## src/rtl/mem_ctrl_pkg.sv

```systemverilog
// Shared encodings and byte-lane helpers for the unified RAM port controller.
package mem_ctrl_pkg;

  localparam logic [1:0] SIZE_BYTE = 2'd0;
  localparam logic [1:0] SIZE_HALF = 2'd1;
  localparam logic [1:0] SIZE_WORD = 2'd2;

  localparam logic [2:0] IF_BYTES = 3'd4;

  typedef enum logic [1:0] {
    ST_IDLE  = 2'd0,
    ST_READ  = 2'd1,
    ST_WRITE = 2'd2,
    ST_DONE  = 2'd3
  } state_e;

  typedef enum logic {
    OWN_IF  = 1'b0,
    OWN_MEM = 1'b1
  } owner_e;

  // Encodings 2 and 3 are both full-word accesses.
  function automatic logic [2:0] size_bytes(input logic [1:0] size);
    logic [2:0] n;
    case (size)
      SIZE_BYTE: n = 3'd1;
      SIZE_HALF: n = 3'd2;
      SIZE_WORD: n = 3'd4;
      default:   n = 3'd4;
    endcase
    return n;
  endfunction

  function automatic logic [7:0] get_byte(input logic [31:0] word, input logic [1:0] idx);
    return word[{idx, 3'b000} +: 8];
  endfunction

  function automatic logic [31:0] put_byte(input logic [31:0] word, input logic [1:0] idx,
                                           input logic [7:0] b);
    logic [31:0] w;
    w = word;
    w[{idx, 3'b000} +: 8] = b;
    return w;
  endfunction

endpackage

```

## src/rtl/mem_ctrl_if.sv

```systemverilog
// Request/response bundle between the fetch unit, the MEM stage, the RAM and mem_ctrl.
interface mem_ctrl_if #(
  parameter int ADDR_WIDTH = 32
);

  logic                  if_req;
  logic [ADDR_WIDTH-1:0] if_addr;
  logic                  if_flush;
  logic                  if_done;
  logic [31:0]           if_inst;

  logic                  mem_req;
  logic                  mem_we;
  logic [1:0]            mem_size;
  logic [ADDR_WIDTH-1:0] mem_addr;
  logic [31:0]           mem_wdata;
  logic                  mem_done;
  logic [31:0]           mem_rdata;

  logic [ADDR_WIDTH-1:0] ram_a;
  logic                  ram_wr;
  logic [7:0]            ram_dout;
  logic [7:0]            ram_din;

  modport slave (
    input  if_req, if_addr, if_flush,
    input  mem_req, mem_we, mem_size, mem_addr, mem_wdata,
    input  ram_din,
    output if_done, if_inst,
    output mem_done, mem_rdata,
    output ram_a, ram_wr, ram_dout
  );

  modport master (
    output if_req, if_addr, if_flush,
    output mem_req, mem_we, mem_size, mem_addr, mem_wdata,
    output ram_din,
    input  if_done, if_inst,
    input  mem_done, mem_rdata,
    input  ram_a, ram_wr, ram_dout
  );

endinterface

```

## src/rtl/mem_ctrl.sv

```systemverilog
// Byte-serial arbiter for the unified RAM port: the MEM stage beats instruction fetch, and each
// access is split into byte cycles and returned little-endian with a one-cycle done pulse.
module mem_ctrl
  import mem_ctrl_pkg::*;
#(
  parameter int ADDR_WIDTH = 32
) (
  input  logic      clk,
  input  logic      rst,
  mem_ctrl_if.slave bus
);

  state_e                state_r;
  owner_e                owner_r;
  logic [ADDR_WIDTH-1:0] addr_r;
  logic [31:0]           wdata_r;
  logic [2:0]            nbytes_r;
  logic [2:0]            cnt_r;
  logic [31:0]           data_r;
  logic [ADDR_WIDTH-1:0] ram_a_r;
  logic                  ram_wr_r;
  logic [7:0]            ram_dout_r;
  logic                  if_done_r;
  logic                  mem_done_r;
  logic [31:0]           if_inst_r;
  logic [31:0]           mem_rdata_r;

  logic [2:0]            cnt_nxt_s;
  logic                  more_s;
  logic [1:0]            cap_idx_s;
  logic [31:0]           data_cap_s;
  logic [ADDR_WIDTH-1:0] next_a_s;
  logic                  if_abort_s;

  // Next-byte bookkeeping shared by the read and write sequencers
  always_comb begin
    cnt_nxt_s  = cnt_r + 3'd1;
    more_s     = (cnt_nxt_s < nbytes_r);
    // ram_din lags ram_a by one cycle, so the byte arriving now belongs to lane cnt_r-1.
    cap_idx_s  = cnt_r[1:0] - 2'd1;
    data_cap_s = put_byte(data_r, cap_idx_s, bus.ram_din);
    next_a_s   = addr_r + ADDR_WIDTH'(cnt_nxt_s);
    if_abort_s = (owner_r == OWN_IF) && bus.if_flush;
  end

  // Arbitration, byte sequencing and registered RAM/requester outputs
  always_ff @(posedge clk or negedge rst) begin
    if (!rst) begin
      state_r     <= ST_IDLE;
      owner_r     <= OWN_IF;
      addr_r      <= {ADDR_WIDTH{1'b0}};
      wdata_r     <= 32'h0000_0000;
      nbytes_r    <= 3'd0;
      cnt_r       <= 3'd0;
      data_r      <= 32'h0000_0000;
      ram_a_r     <= {ADDR_WIDTH{1'b0}};
      ram_wr_r    <= 1'b0;
      ram_dout_r  <= 8'h00;
      if_done_r   <= 1'b0;
      mem_done_r  <= 1'b0;
      if_inst_r   <= 32'h0000_0000;
      mem_rdata_r <= 32'h0000_0000;
    end else begin
      case (state_r)
        ST_IDLE: begin
          cnt_r  <= 3'd0;
          data_r <= 32'h0000_0000;
          if (bus.mem_req) begin
            owner_r  <= OWN_MEM;
            addr_r   <= bus.mem_addr;
            wdata_r  <= bus.mem_wdata;
            nbytes_r <= size_bytes(bus.mem_size);
            ram_a_r  <= bus.mem_addr;
            if (bus.mem_we) begin
              ram_wr_r   <= 1'b1;
              ram_dout_r <= bus.mem_wdata[7:0];
              state_r    <= ST_WRITE;
            end else begin
              state_r    <= ST_READ;
            end
          end else if (bus.if_req && !bus.if_flush) begin
            owner_r  <= OWN_IF;
            addr_r   <= bus.if_addr;
            wdata_r  <= 32'h0000_0000;
            nbytes_r <= IF_BYTES;
            ram_a_r  <= bus.if_addr;
            state_r  <= ST_READ;
          end else begin
            state_r  <= ST_IDLE;
          end
        end

        ST_READ: begin
          if (if_abort_s) begin
            ram_a_r <= {ADDR_WIDTH{1'b0}};
            cnt_r   <= 3'd0;
            state_r <= ST_IDLE;
          end else begin
            if (cnt_r != 3'd0) begin
              data_r <= data_cap_s;
            end
            ram_a_r <= more_s ? next_a_s : {ADDR_WIDTH{1'b0}};
            if (cnt_r == nbytes_r) begin
              cnt_r   <= 3'd0;
              state_r <= ST_DONE;
              if (owner_r == OWN_MEM) begin
                mem_done_r  <= 1'b1;
                mem_rdata_r <= data_cap_s;
              end else begin
                if_done_r   <= 1'b1;
                if_inst_r   <= data_cap_s;
              end
            end else begin
              cnt_r <= cnt_nxt_s;
            end
          end
        end

        ST_WRITE: begin
          if (more_s) begin
            ram_a_r    <= next_a_s;
            ram_dout_r <= get_byte(wdata_r, cnt_nxt_s[1:0]);
            cnt_r      <= cnt_nxt_s;
          end else begin
            ram_a_r    <= {ADDR_WIDTH{1'b0}};
            ram_wr_r   <= 1'b0;
            ram_dout_r <= 8'h00;
            cnt_r      <= 3'd0;
            mem_done_r <= 1'b1;
            state_r    <= ST_DONE;
          end
        end

        ST_DONE: begin
          if_done_r  <= 1'b0;
          mem_done_r <= 1'b0;
          state_r    <= ST_IDLE;
        end

        default: begin
          ram_a_r    <= {ADDR_WIDTH{1'b0}};
          ram_wr_r   <= 1'b0;
          if_done_r  <= 1'b0;
          mem_done_r <= 1'b0;
          state_r    <= ST_IDLE;
        end
      endcase
    end
  end

  // A redirect arriving during the IF done cycle must still kill the stale instruction.
  assign bus.if_done   = if_done_r & ~bus.if_flush;
  assign bus.if_inst   = if_inst_r;
  assign bus.mem_done  = mem_done_r;
  assign bus.mem_rdata = mem_rdata_r;
  assign bus.ram_a     = ram_a_r;
  assign bus.ram_wr    = ram_wr_r;
  assign bus.ram_dout  = ram_dout_r;

endmodule

```

## src/flat_wrapper.sv

```systemverilog
// flat-port wrapper written by rule: the top's interface ports become plain ports
module mem_ctrl_flat import mem_ctrl_pkg::*;
#(
  parameter int ADDR_WIDTH = 32
)
  (clk, rst, bus_if_req, bus_if_addr, bus_if_flush, bus_mem_req, bus_mem_we, bus_mem_size, bus_mem_addr, bus_mem_wdata, bus_ram_din, bus_if_done, bus_if_inst, bus_mem_done, bus_mem_rdata, bus_ram_a, bus_ram_wr, bus_ram_dout);
  mem_ctrl_if #(.ADDR_WIDTH(ADDR_WIDTH)) bus_i ();
  input  logic clk;
  input  logic rst;
  input wire logic [$bits(bus_i.if_req)-1:0] bus_if_req;
  input wire logic [$bits(bus_i.if_addr)-1:0] bus_if_addr;
  input wire logic [$bits(bus_i.if_flush)-1:0] bus_if_flush;
  input wire logic [$bits(bus_i.mem_req)-1:0] bus_mem_req;
  input wire logic [$bits(bus_i.mem_we)-1:0] bus_mem_we;
  input wire logic [$bits(bus_i.mem_size)-1:0] bus_mem_size;
  input wire logic [$bits(bus_i.mem_addr)-1:0] bus_mem_addr;
  input wire logic [$bits(bus_i.mem_wdata)-1:0] bus_mem_wdata;
  input wire logic [$bits(bus_i.ram_din)-1:0] bus_ram_din;
  output wire logic [$bits(bus_i.if_done)-1:0] bus_if_done;
  output wire logic [$bits(bus_i.if_inst)-1:0] bus_if_inst;
  output wire logic [$bits(bus_i.mem_done)-1:0] bus_mem_done;
  output wire logic [$bits(bus_i.mem_rdata)-1:0] bus_mem_rdata;
  output wire logic [$bits(bus_i.ram_a)-1:0] bus_ram_a;
  output wire logic [$bits(bus_i.ram_wr)-1:0] bus_ram_wr;
  output wire logic [$bits(bus_i.ram_dout)-1:0] bus_ram_dout;
  assign bus_i.if_req = bus_if_req;
  assign bus_i.if_addr = bus_if_addr;
  assign bus_i.if_flush = bus_if_flush;
  assign bus_i.mem_req = bus_mem_req;
  assign bus_i.mem_we = bus_mem_we;
  assign bus_i.mem_size = bus_mem_size;
  assign bus_i.mem_addr = bus_mem_addr;
  assign bus_i.mem_wdata = bus_mem_wdata;
  assign bus_i.ram_din = bus_ram_din;
  assign bus_if_done = bus_i.if_done;
  assign bus_if_inst = bus_i.if_inst;
  assign bus_mem_done = bus_i.mem_done;
  assign bus_mem_rdata = bus_i.mem_rdata;
  assign bus_ram_a = bus_i.ram_a;
  assign bus_ram_wr = bus_i.ram_wr;
  assign bus_ram_dout = bus_i.ram_dout;
  mem_ctrl #(.ADDR_WIDTH(ADDR_WIDTH)) u_core (.clk(clk), .rst(rst), .bus(bus_i));
endmodule
```

## config.mk

```make
export PLATFORM = ihp-sg13g2
export DESIGN_NAME = mem_ctrl_flat
export DESIGN_NICKNAME = d
export VERILOG_FILES = /design/src/rtl/mem_ctrl_pkg.sv /design/src/rtl/mem_ctrl_if.sv /design/src/rtl/mem_ctrl.sv /design/src/flat_wrapper.sv
export SDC_FILE = /design/constraint.sdc
export NUM_CORES = 1
export LEC_CHECK = 0
export ABC_AREA = 1
export BUFFER_PORTS_ARGS = -buffer_cell sg13g2_buf_2
export CAP_MARGIN = 30
export CORE_MARGIN = 24
export CORE_UTILIZATION = 50
export DETAILED_ROUTE_END_ITERATION = 6
export PLACE_DENSITY = 0.78
export SYNTH_ARGS = -nofsm -noshare
export SYNTH_HDL_FRONTEND = slang
export SYNTH_SLANG_ARGS = --single-unit
export TNS_END_PERCENT = 50
```

## constraint.sdc

```tcl
create_clock -name clk -period 2.47 [get_ports clk]
set_input_delay 0.1235 -clock clk [delete_from_list [all_inputs] [get_ports clk]]
set_output_delay 0.1235 -clock clk [all_outputs]
set_load 0.02 [all_outputs]
```

* After elaboration in Yosys (flattened, before gate mapping)
Cells that the tools add are included.
Word-level totals: word-level logic and storage cells 107, register bits after elaboration 212, output and inout port bits 107
Operators by class: reductions and logical operators 22, eq/ne operators 15, $add $sub $neg 4, shift operators 3, muxes and demuxes 44, $lt $le $gt $ge 1, bitwise logic cells 4
Operators by type and width (count):
- $mux 32 | 8
- $pmux 32 s3 | 1
- $pmux 32 s2 | 1
- $add 32x3->32 | 1
- $bwmux 32 | 1
- $shift 8x7->32 const A | 1
- $shiftx 32x6->8 | 1
- $shiftx 8x7->32 | 1
- $mux 8 | 3
- $pmux 8 s2 | 1
- $reduce_and 4->1 | 4
- $mux 3 | 5
- $mux 1 | 13
- $mux 2 | 5
- $ne 2x2->1 const B | 5
- $pmux 3 s3 | 1
- $reduce_bool 3->1 | 3
- $pmux 2 s4 | 1
- $reduce_bool 2->1 | 4
- $neg 5->7 | 1
- $ne 2x1->1 const B | 3
- $pmux 3 s2 | 1
- $reduce_and 2->1 | 3
- $reduce_and 3->1 | 2
- 16 further kinds | 23

* Logic depth before layout (Yosys ltp)
Gate-level depths: netlist (run 1).
depth after elaboration 7, mapped depth 21, depth with buffers taken out 19

* Worst setup path after synthesis (run 1)
Ideal clock, no wire load.
kind flip-flop to flip-flop, start point register u_core.cnt_r[1], end point register u_core.ram_a_r[28], in the netlist u_core.bus.ram_a[28], slack -183 ps, buffers on the path 2, library setup time 121 ps, period minus slack after synthesis 2653 ps, stages on the path, launching flop included 22, arrival 2532 ps, cells stage by stage dfrbpq_1 > buf_8 > nand2_2 > buf_8 > xnor2_1 > inv_2 > nand2_2 > nand2_2 > nand4_1 > nor3_2 > nand4_1 > nor3_2 > nand4_1 > nor3_2 > nand4_1 > nor3_2 > nand4_1 > nor3_2 > nand2_1 > nand2b_2 > nand2_2 > a21oi_2
Between the ends: longest elaborated chain between the ends 5, elaborated cells on any way between the ends 6
RTL lines:
- start: declaration | line mem_ctrl.sv:18 | logic [2:0] cnt_r;
- start signal: assignment | line mem_ctrl.sv:114 | cnt_r <= cnt_nxt_s;
- start signal: assignment | line mem_ctrl.sv:123 | cnt_r <= cnt_nxt_s;
- $add 3x1->3 * | line mem_ctrl.sv:37 | cnt_nxt_s = cnt_r + 3'd1;
- $add 32x3->32 or $lt 3x3->1 (tied branches) | line mem_ctrl.sv:42, mem_ctrl.sv:38
- $mux 32 * | line mem_ctrl.sv:102, mem_ctrl.sv:120
- $mux 32 | line mem_ctrl.sv:94 | if (if_abort_s) begin
- $pmux 32 s3 * | line mem_ctrl.sv:64 | case (state_r)
- end signal: assignment | line mem_ctrl.sv:95 | ram_a_r <= {ADDR_WIDTH{1'b0}};
- end signal: assignment | line mem_ctrl.sv:102 | ram_a_r <= more_s ? next_a_s : {ADDR_WIDTH{1'b0}};
- end signal: assignment | line mem_ctrl.sv:121 | ram_a_r <= next_a_s;
- end: declaration | line mem_ctrl.sv:20 | logic [ADDR_WIDTH-1:0] ram_a_r;
Mark *: on every way between the ends. The rest lies on a longest branch, timed or not. A chain may end at the register's enable or synchronous reset.

* Worst setup path after layout (run 1)
start point register u_core.cnt_r[0], end point register u_core.ram_a_r[30], in the netlist u_core.bus.ram_a[30]
The elaborated chain is that of the path after synthesis.

==> results of run 1 <==
==> critical path: cells and delay by family (launching register included) <==
kind	cells	cell delay, ns
DFF	1	0.20
buffers and inverters	2	0.19
and+or+nand+nor	16	1.76
xor gates and xnor gates	1	0.15
AOI/OAI and AO/OA	1	0.08
==> per-stage QoR <==
step / util / worst slack [ns] / power [mW] / area [um^2]
3_3_place_gp: 0.577 / 0.110 / 11.1 / 20900
4_1_cts: 0.628 / 0.0129 / 14.1 / 22700
5_1_grt: 0.633 / -0.303 / 14.7 / 22900
6_report: 0.633 / -0.0559 / 14.0 / 22900
2_1_floorplan: - / -0.183 / 9.64 / 18400
3_5_place_dp: 0.577 / -0.0318 / 11.3 / 20900
==> registers in the layout, indices dropped and copies added, names as in the netlist, 2 cells and up <==
signal / count
u_core.cnt_r: 3
u_core.addr_r: 32
u_core.state_r: 2
u_core.nbytes_r: 3
u_core.wdata_r: 32
u_core.bus.ram_a: 32
u_core.data_r: 32
u_core.bus.mem_rdata: 32
u_core.bus.ram_dout: 8
u_core.bus.if_inst: 32
==> Yosys cell counts <==
master,number
nand2b_2,1
nand3b_1,3
dfrbpq_1,212
a21o_1,40
xor2_1,2
a221oi_1,4
a21oi_2,1
o21ai_1,155
inv_2,1
xnor2_1,3
nor3_1,1
inv_1,161
nand2b_1,58
buf_1,62
nand3_1,38
nor2b_1,1
nand4_1,5
nor2_1,77
nor3_2,5
a22oi_1,47
buf_2,2
a21oi_1,68
buf_8,3
nand2_2,7
mux2_1,35
and2_1,3
nand2_1,145
==> power by group <==
group / total (mW) / switching [mW] / internal (mW)
logic: 4.14 / 2.54 / 1.59
clock network: 2.76 / 0.968 / 1.79
registers: 7.15 / 0.508 / 6.64
total: 14.0 / 4.02 / 10.0
==> layer usage <==
metal | vias to the layer above | share of wire | track usage
Metal1 | 4648 | - | -
Metal2 | 4042 | 0.51 | 0.222
Metal3 | 186 | 0.45 | 0.151
Metal4 | 2 | 0.031 | 0.00105
Metal5 | - | 0.00048 | 0
==> final cells by class <==
cell class	instances	area [um^2]
fill	1756	13300
sequential	212	10400
multi-input combinational	699	6630
timing repair buffer	405	3610
clock buffer	33	1390
inverter	162	885
clock inverter	1	10.9
==> how the worst max path moves through the flow <==
stage                                from              endpoint  slack [ns]  cells past startpoint
after global routing      u_core.cnt_r[1]  u_core.bus.ram_a[30]       -0.30                     20
after CTS                 u_core.cnt_r[2]  u_core.bus.ram_a[30]        0.01                     20
after floorplan           u_core.cnt_r[1]  u_core.bus.ram_a[28]       -0.18                     21
after detailed placement  u_core.cnt_r[0]  u_core.bus.ram_a[27]       -0.03                     20
after global placement    u_core.cnt_r[0]  u_core.bus.ram_a[27]        0.11                     20
final                     u_core.cnt_r[0]  u_core.bus.ram_a[30]       -0.06                     20
==> kinds of logic (layout without fill, tap and decap cells) <==
| family | after synthesis | count (layout) | share of synthesized area |
|---|---|---|---|
| multiplexers | 35 | 35 | 0.0345 |
| AO/OA/AOI/OAI | 315 | 315 | 0.169 |
| XOR/XNOR | 5 | 5 | 0.00394 |
| buffers and inverters | 229 | 601 | 0.0772 |
| AND/OR/NAND/NOR | 344 | 344 | 0.152 |
| flip-flops | 212 | 212 | 0.564 |
==> timing repair <==
action,CTS,global route
pin swaps,0,2
gates resized for setup,3,6
endpoints found under the hold margin,28,1
setup buffers,0,22
hold buffers,27,1
gates cloned,0,0
endpoints found under the setup margin,3,9
==> results.md, run 1 <==
- Status: finished with violations
- Failing checks: setup timing
- Average size of a mapped cell: about 16 um^2
- Core area: 36200 um^2
- Worst Hold End: u_core.wdata_r[26]
- Total number of vias: 8878
- P per Cell Area: just over 600 nW/um^2
- Hold Crit Start: bus_mem_wdata[26]
- First-pass GRT wire length: about 62000 um
- Drc violations: 0
- Yosys warnings: 1
- CTS Root Cell: buf_8
- NumNets Final: ~1600
- Synth Cell Area: 18400 um^2
- H-tree levels: 2
- Gr ovfl total: 0
- Initial antenna violation count: 0
- Period minus WS final: ~2.5 ns
- WL final: approximately 41000 um
- Slew Viols, Final: 0
- Setup WS post-layout: -0.0559 ns
- Kind of start point of the critical path: flip-flop
- VDD IR max: approximately 0.014 V
- Worst Path Max Fanout: 4
- Period utilisation layout: 1.02
- Die W: approximately 240 um
- # Taps: 0
- Gate Count Post-Synth: between 1000 and 1500
- Critical path arrival: between 2 and 3 ns
- Hold path depth: 3
- Final Setup Violations: 9
- Ratio of cells with drive above 1 in the final layout: 0.187
- Latest clock arrival within the worst-skew pair: a little over 0.3 ns
- Port Buffer Count: 218
- Most frequent cells in the layout: buf_2 (224), dfrbpq_1 (209), inv_1 (160)
- Layout area overhead: 24.4%
- Synth cell types: 27
- Die area: 57600 um^2
- Largest stage delay, worst path: roughly 0.2 ns
- Hold Crit Class: input port to flip-flop
- Vias/cell: 5.87
- WS Path Type: flip-flop to flip-flop
- Largest net degree at the start of global routing: 9
- Metal4 wire length: approximately 1300 um
- Wirelength per Cell: about 27 um
- Initial DRC count: 578
- Synthesized flop and latch total: about 210
- GRT Total Usage: 0.0917
- Initial core utilization: 0.509
- Top cell type's share of synthesized area: 0.564
- Fmax: 0.396 GHz
- Antenna Cells: 0
- Dpl cells: roughly 1400
- RD Place Congestion: ~0.57
- Placement row count: 50
- Synthesized net count: roughly 1300
- CTS buffer count: 32
- Top post-synthesis cells by area: dfrbpq_1 (56%), o21ai_1 (7.6%), nand2_1 (5.7%), inv_1 (4.8%), mux2_1 (3.4%)
- Metal2 WL: 21300 um
- Crit path capture type: flip-flop
- Setup TNS Final: -0.247 ns
- R2r setup slk: -0.06 ns
- Slowest cell on crit path: dfrbpq_2
- Metal3 wire length: between 15000 and 20000 um
- Pleak: 1000 nW
- Die height: approximately 240 um
- Relative slew slack: 0.788
- Reg2reg start: u_core.cnt_r[0]
- Clk sink count: 212
- Vias in the first global route: slightly below 9000
- First drt pass iteration count: 6
- Clock-pin slew on the worst setup and hold paths: 0.03 ns
- Post-route insts no fill: 1512
- Max Cap Viol: 0
- CTS tree: done
- Max clock buf depth: 3
- CP Data Required Time: about 2.6 ns
- Routed Antenna Nets: 0
- RSZ-0062 raised after global routing: yes
- Reg-to-Reg End: u_core.bus.ram_a[30]
- I/O pins: between 200 and 250
- Yosys top cell by area: dfrbpq_1
- Crit path cell chain: nand2_2, xnor2_1, inv_2, nand2_2, nand2_2, nand4_1, nor3_2, nand4_1, nor3_2, nand4_1, nor3_2, nand4_1, nor3_2, nand4_1, nor3_2, buf_2, nand2_2, nand2_2, nand3_1, a21oi_1
- Final Hold Viols: 0
- Post-DP HPWL: 32300 um
- Reg2Reg Depth: 20
- Commonest non-fill, non-tap cell in the layout: buf_2
- Worst-Margin Slew: between 0.5 and 0.6 ns
- Seq/Total Area, Yosys: 0.564
- Worst hold slack: about 0.019 ns
- Max-fanout violation count: 0
- Setup Skew: about 0.016 ns
(Power assumes the default switching activity.)
==> inputs of run 2 (changes only) <==
--- a/config.mk
+++ b/config.mk
@@ -9,9 +9,9 @@
 export BUFFER_PORTS_ARGS = -buffer_cell sg13g2_buf_2
 export CAP_MARGIN = 30
 export CORE_MARGIN = 24
-export CORE_UTILIZATION = 50
+export CORE_UTILIZATION = 45
 export DETAILED_ROUTE_END_ITERATION = 6
-export PLACE_DENSITY = 0.78
+export PLACE_DENSITY = 0.68
 export SYNTH_ARGS = -nofsm -noshare
 export SYNTH_HDL_FRONTEND = slang
 export SYNTH_SLANG_ARGS = --single-unit
==> constraint.sdc (replaced) <==
create_clock -name clk -period 3.2 [get_ports clk]
set_input_delay 0.16 -clock clk [delete_from_list [all_inputs] [get_ports clk]]
set_output_delay 0.16 -clock clk [all_outputs]
set_load 0.02 [all_outputs]
==> run 2 against run 1 <==
Compared with the run above:
- the flow now finishes without violations
- utilization down 7.6 points
- total power decreased by 24%
- sequential share of layout area rose by 1.6 points
- register-to-register slack improved by 0.36 ns
- setup slack gained 0.36 ns
- clock power down 22%
- global-route usage fell by 0.73 points
- sequential cell count is the same
- wire length is 0.67% lower
- first-iteration DRC count decreased by 19%
- sequential power down 23%
- critical path type unchanged
==> results.md, run 2 (synthesized netlist as in run 1, its figures left out) <==
- VDD IR max: 0.00776 V (-46%)
- Die area: 62700 um^2 (+8.8%)
- NumNets Final: 1557 (-4.1%)
- Fmax: 0.345 GHz (-13%)
- Hold Crit Class: input port to flip-flop
- P per Cell Area: 485 nW/um^2 (-21%)
- First drt pass iteration count: 4 (-2)
- Clock-pin slew on the worst setup and hold paths: 0.03 ns (about the same)
- Critical path arrival: 3.07 ns (+0.38 ns)
- Clk sink count: 212 (unchanged)
- # Taps: 0 (unchanged)
- Drc violations: 0 (unchanged)
- Status: complete, no violations
- Period minus WS final: 2.90 ns (+0.372 ns)
- Slew Viols, Final: 0 (unchanged)
- Final Hold Viols: 0 (unchanged)
- Cts hold-fix bufs: 0 (-100%)
- CTS buffer count: 32 (unchanged)
- Worst Path Max Fanout: 8 (+4)
- Worst hold slack: 0.0296 ns (+0.0108 ns)
- Initial core utilization: 0.464 (-0.0452)
- Die height: 250 um (+4.3%)
- Initial antenna violation count: 0 (unchanged)
- Antenna Cells: 0 (unchanged)
- WS Path Type: flip-flop to flip-flop
- Gr ovfl total: 0 (unchanged)
- Initial DRC count: 467 (-19%)
- Vias in the first global route: 8852 (-0.87%)
- Port Buffer Count: 218 (unchanged)
- Final Cell Area: 22100 um^2 (-3.4%)
- Period utilisation layout: 0.906 (-0.117)
- Vias/cell: 5.91 (+0.59%)
- WL final: 41000 um (-0.67%)
- CTS tree: done
- Setup Skew: 0.0182 ns (+0.00184 ns)
- Setup WS post-layout: 0.302 ns (+0.358 ns)
- Die W: 250 um (+4.3%)
- Dpl ws: 0.0720 ns (+0.104 ns)
- Post-cts resize count: 0 (-3)
- I/O pins: 219 (unchanged)
- RSZ-0062 raised after global routing: no
- Placed cell area: 20700 um^2 (-0.90%)
- GRT Total Usage: 0.0844 (-0.00732)
- Core area: 39700 um^2 (+9.7%)
- Placement row count: 52 (+4.0%)
- Routed Antenna Nets: 0 (unchanged)
- Ratio of cells with drive above 1 in the final layout: 0.188 (+0.00173)
- Final Setup Violations: 0 (-9)
- Most frequent cells in the layout: buf_2 (223), dfrbpq_1 (212), inv_1 (161)
- H-tree levels: 2 (unchanged)
- Max clock buf depth: 3 (unchanged)
- Kind of start point of the critical path: flip-flop
- CTS Root Cell: buf_8
- Pleak: 1230 nW (+23%)
- Wirelength per Cell: 28.4 um (+3.9%)
- Layout area overhead: 20.2%
- RD Place Congestion: 0.549 (-3.1%)
- Largest net degree at the start of global routing: 9 (unchanged)
- Crit path capture type: flip-flop
- # Post-CTS Setup Buffers: 0 (unchanged)
- Max Cap Viol: 0 (unchanged)
- First-pass GRT wire length: 62000 um (-0.27%)
- Post-DP HPWL: 32700 um (+1.2%)
- CP Data Required Time: 3.37 ns (+0.73 ns)
- Latest clock arrival within the worst-skew pair: 0.31 ns (about the same)
- Relative slew slack: 0.843 (+0.0550)
- Commonest non-fill, non-tap cell in the layout: buf_2
- Setup TNS Final: 0 ns (+0.247 ns)
- Max-fanout violation count: 0 (unchanged)
- Worst-Margin Slew: 0.394 ns (-0.138 ns)
- Total number of vias: 8535 (-3.9%)
[run 2: cell count changes in the layout (fill, tap and decap cells not counted), sizes merged]
| cell | change |
|---|---|
| dlygate4sd3 | -28 |
| buf | -39 |
[run 2: worst paths after layout]
path | from | to | slack, ns | depth (start not counted)
min in group asynchronous | rst | u_core.state_r[0] | 0.29 | 2
max in group asynchronous | rst | u_core.bus.ram_a[5] | 2.12 | 5
setup reg to reg | u_core.cnt_r[0] | u_core.bus.ram_a[27] | 0.30 | 23
hold reg to reg | u_core.bus.mem_rdata[20] | u_core.bus.mem_rdata[20] | 0.29 | 2
hold / removal | bus_mem_wdata[20] | u_core.wdata_r[20] | 0.03 | 3
setup / recovery | u_core.cnt_r[0] | u_core.bus.ram_a[27] | 0.30 | 23
[run 2: per-stage QoR]
stage / power, mW / instances / util
after floorplan: 7.44 / 1140 / -
final: 10.7 / 1445 / 0.557
after global routing: 11.3 / 1445 / 0.557
after CTS: 10.8 / 1438 / 0.556
after detailed placement: 8.64 / 1404 / 0.521
after global placement: 8.57 / 1404 / 0.521
[run 2: report_power, final]
part	switching, mW	internal (mW)
Combinational	1.90	1.18
Clock	0.756	1.38
Sequential	0.386	5.13
Total	3.04	7.69
[run 2: final cells by class]
cell class,instances,area [um^2]
clock inverter,1,10.9
sequential,212,10400
fill,2210,17600
timing repair buffer,338,2860
inverter,162,884
multi-input combinational,699,6620
clock buffer,33,1390
[run 2: critical path, stage by stage (launching register included)]
cell	delay, ns
dfrbpq_1	0.27
nand2_2	0.11
xnor2_1	0.16
inv_2	0.06
nand2_2	0.06
nand2_2	0.05
nand4_1	0.22
nor3_2	0.12
nand4_1	0.12
buf_2	0.11
nor3_2	0.09
nand4_1	0.12
buf_2	0.11
nor3_2	0.09
nand4_1	0.13
buf_2	0.12
nor3_2	0.13
nand4_1	0.21
buf_1	0.13
nor2_1	0.08
nand2_1	0.08
nand2b_1	0.05
nand3_1	0.07
a22oi_1	0.09
[run 2: routing by layer]
metal,routed length (um),global-route usage,vias to the layer above
Metal1,-,-,4507
Metal2,21300,0.202,3904
Metal4,759,0,0
Metal3,19000,0.142,124
Metal5,0,0,-
